## config.mk

```make
export PLATFORM = asap7
export DESIGN_NAME = ls_ctrl
export DESIGN_NICKNAME = d
export VERILOG_FILES = /design/src/rtl/ls_ctrl.sv
export SDC_FILE = /design/constraint.sdc
export NUM_CORES = 1
export LEC_CHECK = 0
export BUFFER_PORTS_ARGS = -buffer_cell BUFx2_ASAP7_75t_R
export CORE_ASPECT_RATIO = 0.8
export CORE_MARGIN = 2
export CORE_UTILIZATION = 33
export CORNER = TC
export CTS_CLUSTER_SIZE = 24
export DETAILED_ROUTE_END_ITERATION = 7
export SLEW_MARGIN = 20
export SYNTH_ARGS = -nofsm -noshare
export SYNTH_HDL_FRONTEND = slang
export SYNTH_SLANG_ARGS = --single-unit
```

## constraint.sdc

```tcl
# times in ps, capacitances in fF
create_clock -name clk_in -period 320 [get_ports clk_in]
set_input_delay 32 -clock clk_in [delete_from_list [all_inputs] [get_ports clk_in]]
set_output_delay 32 -clock clk_in [all_outputs]
set_load 2 [all_outputs]
```

## src/rtl/ls_ctrl.sv

```systemverilog
// ============================================================================
// ls_ctrl -- load/store controller
//
// Purpose:
//   Takes one memory op at a time from the load/store buffer and works out its
//   address (vj + imm). It then runs a single request/done transaction with the
//   memory controller. For loads it sign- or zero-extends the returned data.
//   Completion is broadcast on the LS CDB for one cycle.
//
//   A ROB flush kills the op in flight:
//     - A load still waiting for memory moves to DRAIN. It waits there for the
//       pending done, then returns to IDLE without broadcasting.
//     - A store stays in MEM so the write can finish. Its broadcast is
//       suppressed.
//
// Configuration:
//   LSC_PERF_CNT_EN  when defined, enables the load/store/busy performance
//                    counters. When undefined, the counter ports are tied to 0.
//
// Ports:
//   clk_in, rst_in (async active-low), rdy_in (0 = freeze everything)
//   refresh_rob_cdb_in          ROB flush
//   rdy_lsb_in, opcode_lsb_in, vj/vk/imm_lsb_in, rob_id_lsb_in   issue side
//   idle_lsb_out                controller can accept an issue
//   req/we/addr/size/wdata_mc_out, done_mc_in, rdata_mc_in       memory side
//   rdy_cdb_out, result_cdb_out, rob_id_cdb_out                  LS CDB
//   ld_cnt_out, st_cnt_out, busy_cnt_out                         perf counters
// ============================================================================

`ifndef OP_WIDTH
`define OP_WIDTH 4
`endif
`ifndef DATA_WIDTH
`define DATA_WIDTH 32
`endif
`ifndef ROB_WIDTH
`define ROB_WIDTH 4
`endif

module ls_ctrl #(
    parameter int ADDR_WIDTH = 32,
    parameter int CNT_WIDTH  = 32
) (
    input  logic                   clk_in,
    input  logic                   rst_in,
    input  logic                   rdy_in,
    input  logic                   refresh_rob_cdb_in,
    input  logic                   rdy_lsb_in,
    input  logic [`OP_WIDTH-1:0]   opcode_lsb_in,
    input  logic [`DATA_WIDTH-1:0] vj_lsb_in,
    input  logic [`DATA_WIDTH-1:0] vk_lsb_in,
    input  logic [`DATA_WIDTH-1:0] imm_lsb_in,
    input  logic [`ROB_WIDTH-1:0]  rob_id_lsb_in,
    output logic                   idle_lsb_out,
    output logic                   req_mc_out,
    output logic                   we_mc_out,
    output logic [ADDR_WIDTH-1:0]  addr_mc_out,
    output logic [1:0]             size_mc_out,
    output logic [`DATA_WIDTH-1:0] wdata_mc_out,
    input  logic                   done_mc_in,
    input  logic [`DATA_WIDTH-1:0] rdata_mc_in,
    output logic                   rdy_cdb_out,
    output logic [`DATA_WIDTH-1:0] result_cdb_out,
    output logic [`ROB_WIDTH-1:0]  rob_id_cdb_out,
    output logic [CNT_WIDTH-1:0]   ld_cnt_out,
    output logic [CNT_WIDTH-1:0]   st_cnt_out,
    output logic [CNT_WIDTH-1:0]   busy_cnt_out
);

    localparam logic [`OP_WIDTH-1:0] OP_LB  = `OP_WIDTH'd0;
    localparam logic [`OP_WIDTH-1:0] OP_LH  = `OP_WIDTH'd1;
    localparam logic [`OP_WIDTH-1:0] OP_LW  = `OP_WIDTH'd2;
    localparam logic [`OP_WIDTH-1:0] OP_LBU = `OP_WIDTH'd3;
    localparam logic [`OP_WIDTH-1:0] OP_LHU = `OP_WIDTH'd4;
    localparam logic [`OP_WIDTH-1:0] OP_SB  = `OP_WIDTH'd5;
    localparam logic [`OP_WIDTH-1:0] OP_SH  = `OP_WIDTH'd6;
    localparam logic [`OP_WIDTH-1:0] OP_SW  = `OP_WIDTH'd7;

    typedef enum logic [1:0] {
        ST_IDLE  = 2'd0,
        ST_MEM   = 2'd1,
        ST_DRAIN = 2'd2
    } state_t;

    state_t                 state_q, state_d;
    logic [`OP_WIDTH-1:0]   op_q, op_d;
    logic                   idle_q, idle_d;
    logic                   req_q, req_d;
    logic                   we_q, we_d;
    logic [ADDR_WIDTH-1:0]  addr_q, addr_d;
    logic [1:0]             size_q, size_d;
    logic [`DATA_WIDTH-1:0] wdata_q, wdata_d;
    logic [`ROB_WIDTH-1:0]  rob_id_q, rob_id_d;
    logic                   cdb_rdy_q, cdb_rdy_d;
    logic [`DATA_WIDTH-1:0] result_q, result_d;
    logic                   flushed_q, flushed_d;

    logic [31:0]            addr_sum;
    logic                   issue_store;
    logic [1:0]             issue_size;
    logic [`DATA_WIDTH-1:0] load_ext;
    logic                   bcast;

    // Effective address wraps mod 2^32; only the low ADDR_WIDTH bits go out.
    assign addr_sum = 32'(vj_lsb_in + imm_lsb_in);

    // Decode the incoming opcode into store flag and access size.
    always_comb begin
        issue_store = 1'b0;
        issue_size  = 2'd2;
        case (opcode_lsb_in)
            OP_LB, OP_LBU: issue_size = 2'd0;
            OP_LH, OP_LHU: issue_size = 2'd1;
            OP_SB: begin issue_store = 1'b1; issue_size = 2'd0; end
            OP_SH: begin issue_store = 1'b1; issue_size = 2'd1; end
            OP_SW: begin issue_store = 1'b1; issue_size = 2'd2; end
            default: issue_size = 2'd2;
        endcase
    end

    // Extend the returned load data according to the latched opcode; stores give 0.
    always_comb begin
        load_ext = '0;
        case (op_q)
            OP_LB:  load_ext = {{(`DATA_WIDTH-8){rdata_mc_in[7]}}, rdata_mc_in[7:0]};
            OP_LBU: load_ext = {{(`DATA_WIDTH-8){1'b0}}, rdata_mc_in[7:0]};
            OP_LH:  load_ext = {{(`DATA_WIDTH-16){rdata_mc_in[15]}}, rdata_mc_in[15:0]};
            OP_LHU: load_ext = {{(`DATA_WIDTH-16){1'b0}}, rdata_mc_in[15:0]};
            OP_LW:  load_ext = rdata_mc_in;
            default: load_ext = '0;
        endcase
    end

    // Next-state logic. Nothing moves while rdy_in is low. A done pulse always
    // ends the transaction. A flush only suppresses the broadcast or diverts a
    // pending load into DRAIN, so the memory handshake is never abandoned.
    always_comb begin
        state_d   = state_q;
        op_d      = op_q;
        idle_d    = idle_q;
        req_d     = req_q;
        we_d      = we_q;
        addr_d    = addr_q;
        size_d    = size_q;
        wdata_d   = wdata_q;
        rob_id_d  = rob_id_q;
        cdb_rdy_d = cdb_rdy_q;
        result_d  = result_q;
        flushed_d = flushed_q;
        bcast     = 1'b0;
        if (rdy_in) begin
            cdb_rdy_d = 1'b0;
            if (state_q == ST_IDLE) begin
                if (rdy_lsb_in && !refresh_rob_cdb_in) begin
                    state_d   = ST_MEM;
                    op_d      = opcode_lsb_in;
                    idle_d    = 1'b0;
                    req_d     = 1'b1;
                    we_d      = issue_store;
                    addr_d    = addr_sum[ADDR_WIDTH-1:0];
                    size_d    = issue_size;
                    wdata_d   = vk_lsb_in;
                    rob_id_d  = rob_id_lsb_in;
                    flushed_d = 1'b0;
                end
            end else if (done_mc_in) begin
                state_d   = ST_IDLE;
                idle_d    = 1'b1;
                req_d     = 1'b0;
                we_d      = 1'b0;
                flushed_d = 1'b0;
                if (state_q == ST_MEM && !flushed_q && !refresh_rob_cdb_in) begin
                    bcast     = 1'b1;
                    cdb_rdy_d = 1'b1;
                    result_d  = load_ext;
                end
            end else if (refresh_rob_cdb_in && state_q == ST_MEM) begin
                if (we_q) begin
                    flushed_d = 1'b1;
                end else begin
                    state_d = ST_DRAIN;
                end
            end
        end
    end

    // State and output registers.
    always_ff @(posedge clk_in or negedge rst_in) begin
        if (!rst_in) begin
            state_q   <= ST_IDLE;
            op_q      <= '0;
            idle_q    <= 1'b1;
            req_q     <= 1'b0;
            we_q      <= 1'b0;
            addr_q    <= '0;
            size_q    <= '0;
            wdata_q   <= '0;
            rob_id_q  <= '0;
            cdb_rdy_q <= 1'b0;
            result_q  <= '0;
            flushed_q <= 1'b0;
        end else begin
            state_q   <= state_d;
            op_q      <= op_d;
            idle_q    <= idle_d;
            req_q     <= req_d;
            we_q      <= we_d;
            addr_q    <= addr_d;
            size_q    <= size_d;
            wdata_q   <= wdata_d;
            rob_id_q  <= rob_id_d;
            cdb_rdy_q <= cdb_rdy_d;
            result_q  <= result_d;
            flushed_q <= flushed_d;
        end
    end

    assign idle_lsb_out   = idle_q;
    assign req_mc_out     = req_q;
    assign we_mc_out      = we_q;
    assign addr_mc_out    = addr_q;
    assign size_mc_out    = size_q;
    assign wdata_mc_out   = wdata_q;
    assign rdy_cdb_out    = cdb_rdy_q;
    assign result_cdb_out = result_q;
    assign rob_id_cdb_out = rob_id_q;

`ifdef LSC_PERF_CNT_EN
    logic [CNT_WIDTH-1:0] ld_cnt_q, ld_cnt_d;
    logic [CNT_WIDTH-1:0] st_cnt_q, st_cnt_d;
    logic [CNT_WIDTH-1:0] busy_cnt_q, busy_cnt_d;

    // Count broadcast loads/stores and every live cycle spent in MEM or DRAIN.
    always_comb begin
        ld_cnt_d   = ld_cnt_q;
        st_cnt_d   = st_cnt_q;
        busy_cnt_d = busy_cnt_q;
        if (rdy_in) begin
            if (bcast && !we_q) ld_cnt_d = ld_cnt_q + 1'b1;
            if (bcast && we_q)  st_cnt_d = st_cnt_q + 1'b1;
            if (state_q != ST_IDLE) busy_cnt_d = busy_cnt_q + 1'b1;
        end
    end

    // Counter registers.
    always_ff @(posedge clk_in or negedge rst_in) begin
        if (!rst_in) begin
            ld_cnt_q   <= '0;
            st_cnt_q   <= '0;
            busy_cnt_q <= '0;
        end else begin
            ld_cnt_q   <= ld_cnt_d;
            st_cnt_q   <= st_cnt_d;
            busy_cnt_q <= busy_cnt_d;
        end
    end

    assign ld_cnt_out   = ld_cnt_q;
    assign st_cnt_out   = st_cnt_q;
    assign busy_cnt_out = busy_cnt_q;
`else
    assign ld_cnt_out   = '0;
    assign st_cnt_out   = '0;
    assign busy_cnt_out = '0;
`endif

endmodule

```

# Yosys cells after proc, flatten, opt, wreduce, memory -nomap -nowiden

Cells that the tools add are included.

$add $sub $neg: 1
Reduce and logical (&&, ||, !) cells: 20
Bitwise operators: 1
Eq/ne operators: 13
Muxes and demuxes: 23

Operators with widths:

| cell                                                            | number |
|---|---|
| 32-bit one-hot mux with 5 select lines                          | 1 |
| 32-bit adder                                                    | 1 |
| 4-bit by 3-bit == test with 1-bit output, second input constant | 5 |
| 1-bit two-way mux                                               | 16 |
| 4-bit by 2-bit == test with 1-bit output, second input constant | 3 |
| 4-bit AND reduction                                             | 3 |
| 2-bit two-way mux                                               | 5 |
| 3-bit OR reduction                                              | 3 |
| 4-bit by 1-bit == test with 1-bit output, second input constant | 2 |
| 4-bit zero test                                                 | 2 |
| 3-bit AND reduction                                             | 2 |
| 3-bit nonzero test                                              | 2 |
| 1-bit logical AND                                               | 4 |
| 2-bit one-hot mux with 2 select lines                           | 1 |
| 3-bit by 2-bit != test with 1-bit output, second input constant | 1 |
| 2-bit by 1-bit == test with 1-bit output, second input constant | 1 |
| 1-bit zero test                                                 | 2 |
| 2-bit zero test                                                 | 1 |
| 2-bit by 1-bit != test with 1-bit output, second input constant | 1 |
| 2-bit nonzero test                                              | 1 |
| 1-bit NOT                                                       | 1 |

Bits in registers: 113
Output and inout port bits: 202

# Depth between registers and ports, before layout

Gate-level depths: netlist of run 1.

Depth after elaboration: 6
Gate-level depth with buffers: 9

# Worst setup path before layout of run 1

No wires, ideal clock.

Path type: in2reg
Start point: input vj_lsb_in[0]
End point: register addr_q[28] (netlist: addr_mc_out[28])
Stages on the path: 9
Path buffers: 0
Slack: 15.8 ps
Required time: 300.9 ps
Setup time: 19.1 ps
Arrival: 285.1 ps
Path through: AND2x2 -> FAx1 -> INVx1 -> AO221x1 -> AO31x2 -> AOI221x1 -> OR4x1 -> AOI21x1 -> OA31x2

Cells in the longest elaborated chain, start to end: 1

Ends and longest elaborated chain:

| what                   | RTL line | RTL |
|---|---|---|
| start: declaration     | 50       | `` input logic [`DATA_WIDTH-1:0] vj_lsb_in, `` |
| 32-bit adder           | 105      | `assign addr_sum = 32'(vj_lsb_in + imm_lsb_in);` |
| end signal: assignment | 208      | `addr_q <= addr_d;` |
| end: declaration       | 90       | `logic [ADDR_WIDTH-1:0] addr_q, addr_d;` |

No other way between the ends.
A chain may end at the register's enable or synchronous reset.

# Worst setup path in the final report of run 1

Start point: register state_q[0]
End point: register result_q[8] (netlist: result_cdb_out[8])

Cells in the longest elaborated chain, start to end: 4
Elaborated cells between the ends (all ways): 6
Those cells by class: 1 x eq/ne; 1 x bitwise; 4 x reduce/logical

Ends and longest elaborated chain:

| what                                     | RTL line | RTL |
|---|---|---|
| start: declaration                       | 85       | `state_t state_q, state_d;` |
| start signal: assignment                 | 203      | `state_q <= state_d;` |
| 2-bit by 1-bit == test with 1-bit output | 172      | `if (state_q == ST_MEM && !flushed_q && !refresh_rob_cdb_in) begin` |
| 1-bit logical AND (2 in series)          | 172      |  |
| 4-bit AND reduction (no line) (*)        | -        |  |
| end signal: assignment                   | 213      | `result_q <= result_d;` |
| end: declaration                         | 95       | `` logic [`DATA_WIDTH-1:0] result_q, result_d; `` |

Mark *: on every way between the ends. The rest lies on a longest branch, timed or not.

==> results of run 1 <==
routing by layer:
metal  vias up  part of all wire (%)  wire length (µm)
M7           -                     0                 0
M6           0                     0                 0
M5           0                   7.7               271
M4         265                    12               407
M3         776                    44              1530
M2        5378                    37              1310
M1        3742                     -                 -
worst max path at each step:
| stage | endpoint | slack, ps | cells past startpoint |
|---|---|---|---|
| after floorplan | addr_mc_out[28]$_DFFE_PN0P_ | 16 | 9 |
| after global placement | addr_mc_out[28]$_DFFE_PN0P_ | -7 | 11 |
| after detailed placement | addr_mc_out[28]$_DFFE_PN0P_ | -10 | 11 |
| after CTS | result_cdb_out[8]$_DFFE_PN0P_ | 43 | 6 |
| after global routing | result_cdb_out[13]$_DFFE_PN0P_ | 32 | 6 |
| final | result_cdb_out[8]$_DFFE_PN0P_ | 43 | 6 |
layout by cell type (no fill, tap or decap), types with 42 or more instances in the layout:
master       instances
AND3x1              62
AND2x2              62
BUFx2              416
OA21x2              48
DFFASRHQNx1        113
INVx1              119
AO21x1             118
XOR2x2              42
TIEHIx1            113
TIELOx1             96
per-stage QoR:
stage / TNS [ps] / instance area, µm²
final: 0 / 156
after global placement: -7.47 / 138
after floorplan: 0 / 123
after CTS: 0 / 155
after global routing: 0 / 156
after detailed placement: -10.2 / 138
worst register-to-register path: stages (launching register included):
cell and delay, ps:
DFFASRHQNx1 69, INVx1 13, AND3x1 25, NAND2x1 20, BUFx3 41, NOR2x1 58, AOI22x1 29
power by group:
part	total (mW)	internal, mW	switching (mW)
sequential	0.787	0.706	0.0814
clock	0.482	0.298	0.184
combinational	1.15	0.558	0.590
cell type report:
cell class              instances  area [µm²]  area share, %
multi-input cells             521        57.2           36.7
inverters                     119        5.21           3.34
well taps                     122        3.56           2.29
clock buffers                  25        4.58           2.94
flip-flops and latches        113        42.8           27.5
clock inverters                 6       0.525          0.337
repair buffers                437        32.6           21.0
tie cells                     209        9.14           5.87
cells by family after synthesis:
logic type	Yosys count
AOI/OAI and AO/OA	247
xor gates and xnor gates	54
and+or+nand+nor	197
other	2
adders and majority gates	23
DFF	113
buffers and inverters	244
state kept, by name, indices dropped and copies added (netlist names), 2 cells and up:
name            count
result_cdb_out     32
addr_mc_out        32
size_mc_out         2
state_q             2
op_q                4
rob_id_cdb_out      4
wdata_mc_out       32
what timing repair did:
| item | CTS | global route |
|---|---|---|
| gates resized for setup | 0 | 0 |
| endpoints found under the hold margin | 119 | 2 |
| hold buffers | 165 | 2 |
==> metrics.txt, run 1 <==
Compound-Gate Fraction of Synth Area 23.8%; final std cells w/o fill 1552; DRC Markers 0; filler instances 1814; FMAX 3610 MHz; xor and xnor area share after synthesis 7.65%; Starting Density 33.5%; Syn Area/Cell 0.130 µm²; CP Capture Type flip-flop; CTS tree built; Post-synth ARST share 100%; setup bufs post-CTS 0; drt first-iter violations 227; P_leak 110 nW; Synth area leaders DFFASRHQNx1 (37%), AO21x1 (9.0%), BUFx2 (8.0%); GR Util M2 17.5%; TritonCTS buffer count 17; Overflow after GRT 0; fin. max-slew vios 0; Core Region 342 µm²; first-pass GRT wire length 5220 µm; Critical Path Source state_q[0]$_DFFE_PN0P_; WL final 3520 µm; worst path bufs/invs 2; Main synth FF type DFFASRHQNx1; P&R area growth vs syn 36.0%; pin count of the biggest net entering global routing 40; layout cell share with drive strength beyond 1 48.5%; I/O Buffers 247; Yosys warnings 1; WP data required 380 ps; final core utilization 45.6%; Worst Hold Launch vj_lsb_in[25]; Slowest-stage cell, CP DFFASRHQNx1; io pins 344; number of global-route vias before repair 9247; CP top delay family simple AND/OR/NAND/NOR gates; Cell Chain, Critical Path INVx1 -> AND3x1 -> NAND2x1 -> BUFx3 -> NOR2x1 -> AOI22x1; relative slew slack 46.2%; M4 usage 3.65%; largest family of logic cells by synthesized area compound AO/OA/AOI/OAI gates; r2r endpoint result_cdb_out[8]$_DFFE_PN0P_; drt pass-1 iters 4; Slew @ Worst Pin 172 ps; crit start category flip-flop; unrepaired setup endpoints after global routing false; clock-pin slew on the worst setup and hold paths 15 ps; final setup violation count 0; DIE AREA 513 µm²; Hold Path End addr_mc_out[25]$_DFFE_PN0P_; post-synth cell types 40; Die H 20.7 µm; clock sink total 113; Synth Instances 880; share of the synthesized area in the top cell type 37.4%; hold path depth 4; vias 10.2k; Root Driver BUFx4; Clock Latency Late Sink 84 ps; Reg2Reg Depth 6; count leader, synth BUFx2; gr usage total 8.00%; layer with the highest usage M2; post-synthesis adder-cell area fraction 2.70%; PD cells 15500 nW/µm²; area leader, netlist DFFASRHQNx1; Arrival @ worst endpoint 337 ps; pre-CTS setup slack -10.2 ps; simple-gate portion of the synthesized area 15.8%; final net count 1561; setup ws final 43.0 ps; Via density 6.55; Final Hold Fails 0; row count 61; critical path class reg -> reg; Worst VDD drop 0.00728 V; worst min-delay path class in -> reg; skew final 5.44 ps; gpl congestion 0.539; HPWL Detailed 2720 µm; Tcrit/Tclk final 86.6%; worst stage delay on the critical path 69 ps; total power 2.42 mW; FF-to-FF setup slack 43 ps; Max-Cap Viols 0; Synth Cell Area 114 µm²; Reg-to-Reg Start state_q[0]$_DFFE_PN0P_; status finished, final reports clean; Final Critical Period 277 ps; DR WL/cell 2.27 µm; post-synthesis sequential area ratio 37.4%; top cells by count, synth BUFx2 (125), INVx1 (119), AO21x1 (118), DFFASRHQNx1 (113); H-Tree Depth 4; crit-path max FO 18; Hold WS 5.29 ps; Die Wd 24.8 µm; Routed Antenna Nets 0; synthesized flop and latch total 113; Longest Clk Path Bufs 2; placed insts 1354; GR Util M3 14.7%; # diodes 0
Note: power is estimated with default switching activity, not from simulation.
==> inputs of run 2 (changes only) <==
Settings changed: BUFFER_PORTS_ARGS -buffer_cell BUFx2_ASAP7_75t_R to not set, DONT_BUFFER_PORTS set to 1, GPL_TIMING_DRIVEN set to 0.
==> metrics.txt, run 2 (synthesized netlist as in run 1, its figures left out) <==
Slew @ Worst Pin 151 ps; Routed Antenna Nets 0; Final Cell Area 152 µm²; relative slew slack 52.7%; CP Capture Type flip-flop; Die H 20.7 µm; unrepaired setup endpoints after global routing false; clock-pin slew on the worst setup and hold paths 14 ps; register share of total power 33.9%; worst min-delay path class in -> reg; I/O Buffers 0; Overflow after GRT 0; Root Driver BUFx4; Final Critical Period 304 ps; FMAX 3290 MHz; Clock Latency Late Sink 83 ps; Comb pwr share 46.4%; io pins 344; HPWL Detailed 2740 µm; Core Region 342 µm²; commonest cells after routing, fill and taps aside BUFx2 (399), INVx1 (119), AO21x1 (118); skew final 4.88 ps; P&R area growth vs syn 32.9%; CTS tree built; Final Hold Fails 0; final setup violation count 0; DR WL/cell 2.42 µm; clock power share 19.7%; Via density 6.58; layout cell share with drive strength beyond 1 47.1%; Longest Clk Path Bufs 2; Die Wd 24.8 µm; drt pass-1 iters 4; gpl congestion 0.543; setup bufs post-CTS 0; H-Tree Depth 4; clock sink total 113; TritonCTS buffer count 17; M4 usage 4.22%; # diodes 0; Arrival @ worst endpoint 379 ps; Switching Fraction 35.9%; commonest non-fill, non-tap cell in the layout BUFx2; Worst VDD drop 0.00769 V; DIE AREA 513 µm²; row count 61; GR Util M2 17.2%; gr usage total 8.24%; status finished, final reports clean; crit-path max FO 10; pin count of the biggest net entering global routing 92; GR Util M3 15.3%; layer with the highest usage M2; fin. max-slew vios 0; final net count 1523; number of global-route vias before repair 9105; WL final 3660 µm; area after detailed placement 127 µm²; vias 9955; first-pass GRT wire length 5310 µm; DRC Markers 0; Int Pwr 1.49 mW; crit start category flip-flop; drt first-iter violations 197; critical path class reg -> reg; Tcrit/Tclk final 95.0%; PD cells 15300 nW/µm²; Max-Cap Viols 0; placed insts 1209; final std cells w/o fill 1514; P_leak 115 nW; Starting Density 33.5%; WP data required 395 ps; Switching Power 0.833 mW
[run 2: cell count changes in the layout (fill, tap and decap cells not counted), sizes merged]
cell / change
BUF: -40
INV: +2
[run 2: timing repair]
action,CTS,global route
setup endpoints to repair,0,8
endpoints found under the hold margin,205,15
hold buffers,250,24
[run 2: path summary, 6_finish.rpt]
| path | start | end | slack (ps) | depth (start not counted) |
|---|---|---|---|---|
| max reg2reg | state_q[0]$_DFFE_PN0P_ | result_cdb_out[29]$_DFFE_PN0P_ | 16 | 7 |
| max | state_q[0]$_DFFE_PN0P_ | result_cdb_out[29]$_DFFE_PN0P_ | 16 | 7 |
| min | opcode_lsb_in[2] | op_q[2]$_DFFE_PN0P_ | 6 | 4 |
| min reg2reg | rdy_cdb_out$_DFFE_PN0P_ | rdy_cdb_out$_DFFE_PN0P_ | 59 | 1 |
| max in group asynchronous | rst_in | idle_lsb_out$_DFFE_PN1P_ | 228 | 5 |
| min in group asynchronous | rst_in | result_cdb_out[8]$_DFFE_PN0P_ | 31 | 5 |
[run 2: routing by layer]
| layer | vias up | routed length [µm] |
|---|---|---|
| M1 | 3667 | - |
| M2 | 5230 | 1240 |
| M3 | 782 | 1620 |
| M4 | 276 | 495 |
| M5 | 0 | 308 |
| M6 | 0 | 0 |
| M7 | - | 0 |
[run 2: final cells by class]
cell class / instances / area [µm²]
buffer: 125 / 9.13
clock buffer: 23 / 4.17
clock inverter: 8 / 0.642
fill: 1744 / 190
inverter: 119 / 5.21
multi-input combinational: 521 / 57.2
sequential: 113 / 42.8
tap: 122 / 3.56
tie: 209 / 9.14
timing repair buffer: 274 / 20.2
[run 2: power groups by stage]
stage / logic (mW) / registers (mW) / clock network (mW)
after global placement: 0.877 / 0.792 / 0
after detailed placement: 0.881 / 0.795 / 0
final: 1.08 / 0.786 / 0.457
after floorplan: 0.758 / 0.786 / 0
after global routing: 1.14 / 0.795 / 0.479
after CTS: 1.07 / 0.786 / 0.465
[run 2: through the flow]
step,TNS (ps),utilization (%),hold WS (ps),power [mW],worst slack (ps)
6_report,0,44.5,6.09,2.32,16.0
3_5_place_dp,-21.2,37.2,16.9,1.68,-15.0
2_1_floorplan,0,-,5.33,1.54,15.8
3_3_place_gp,-17.3,37.2,17.6,1.67,-12.9
5_1_grt,0,44.5,0.00771,2.42,5.48
4_1_cts,0,44.0,-19.7,2.32,9.59
[run 2: worst max-delay path: stages, from the launching register on]
cell,delay [ps]
DFFASRHQNx1,71
INVx1,15
AND3x1,36
NAND2x1,31
OR3x1,54
BUFx2,42
AO21x1,28
OA21x2,18
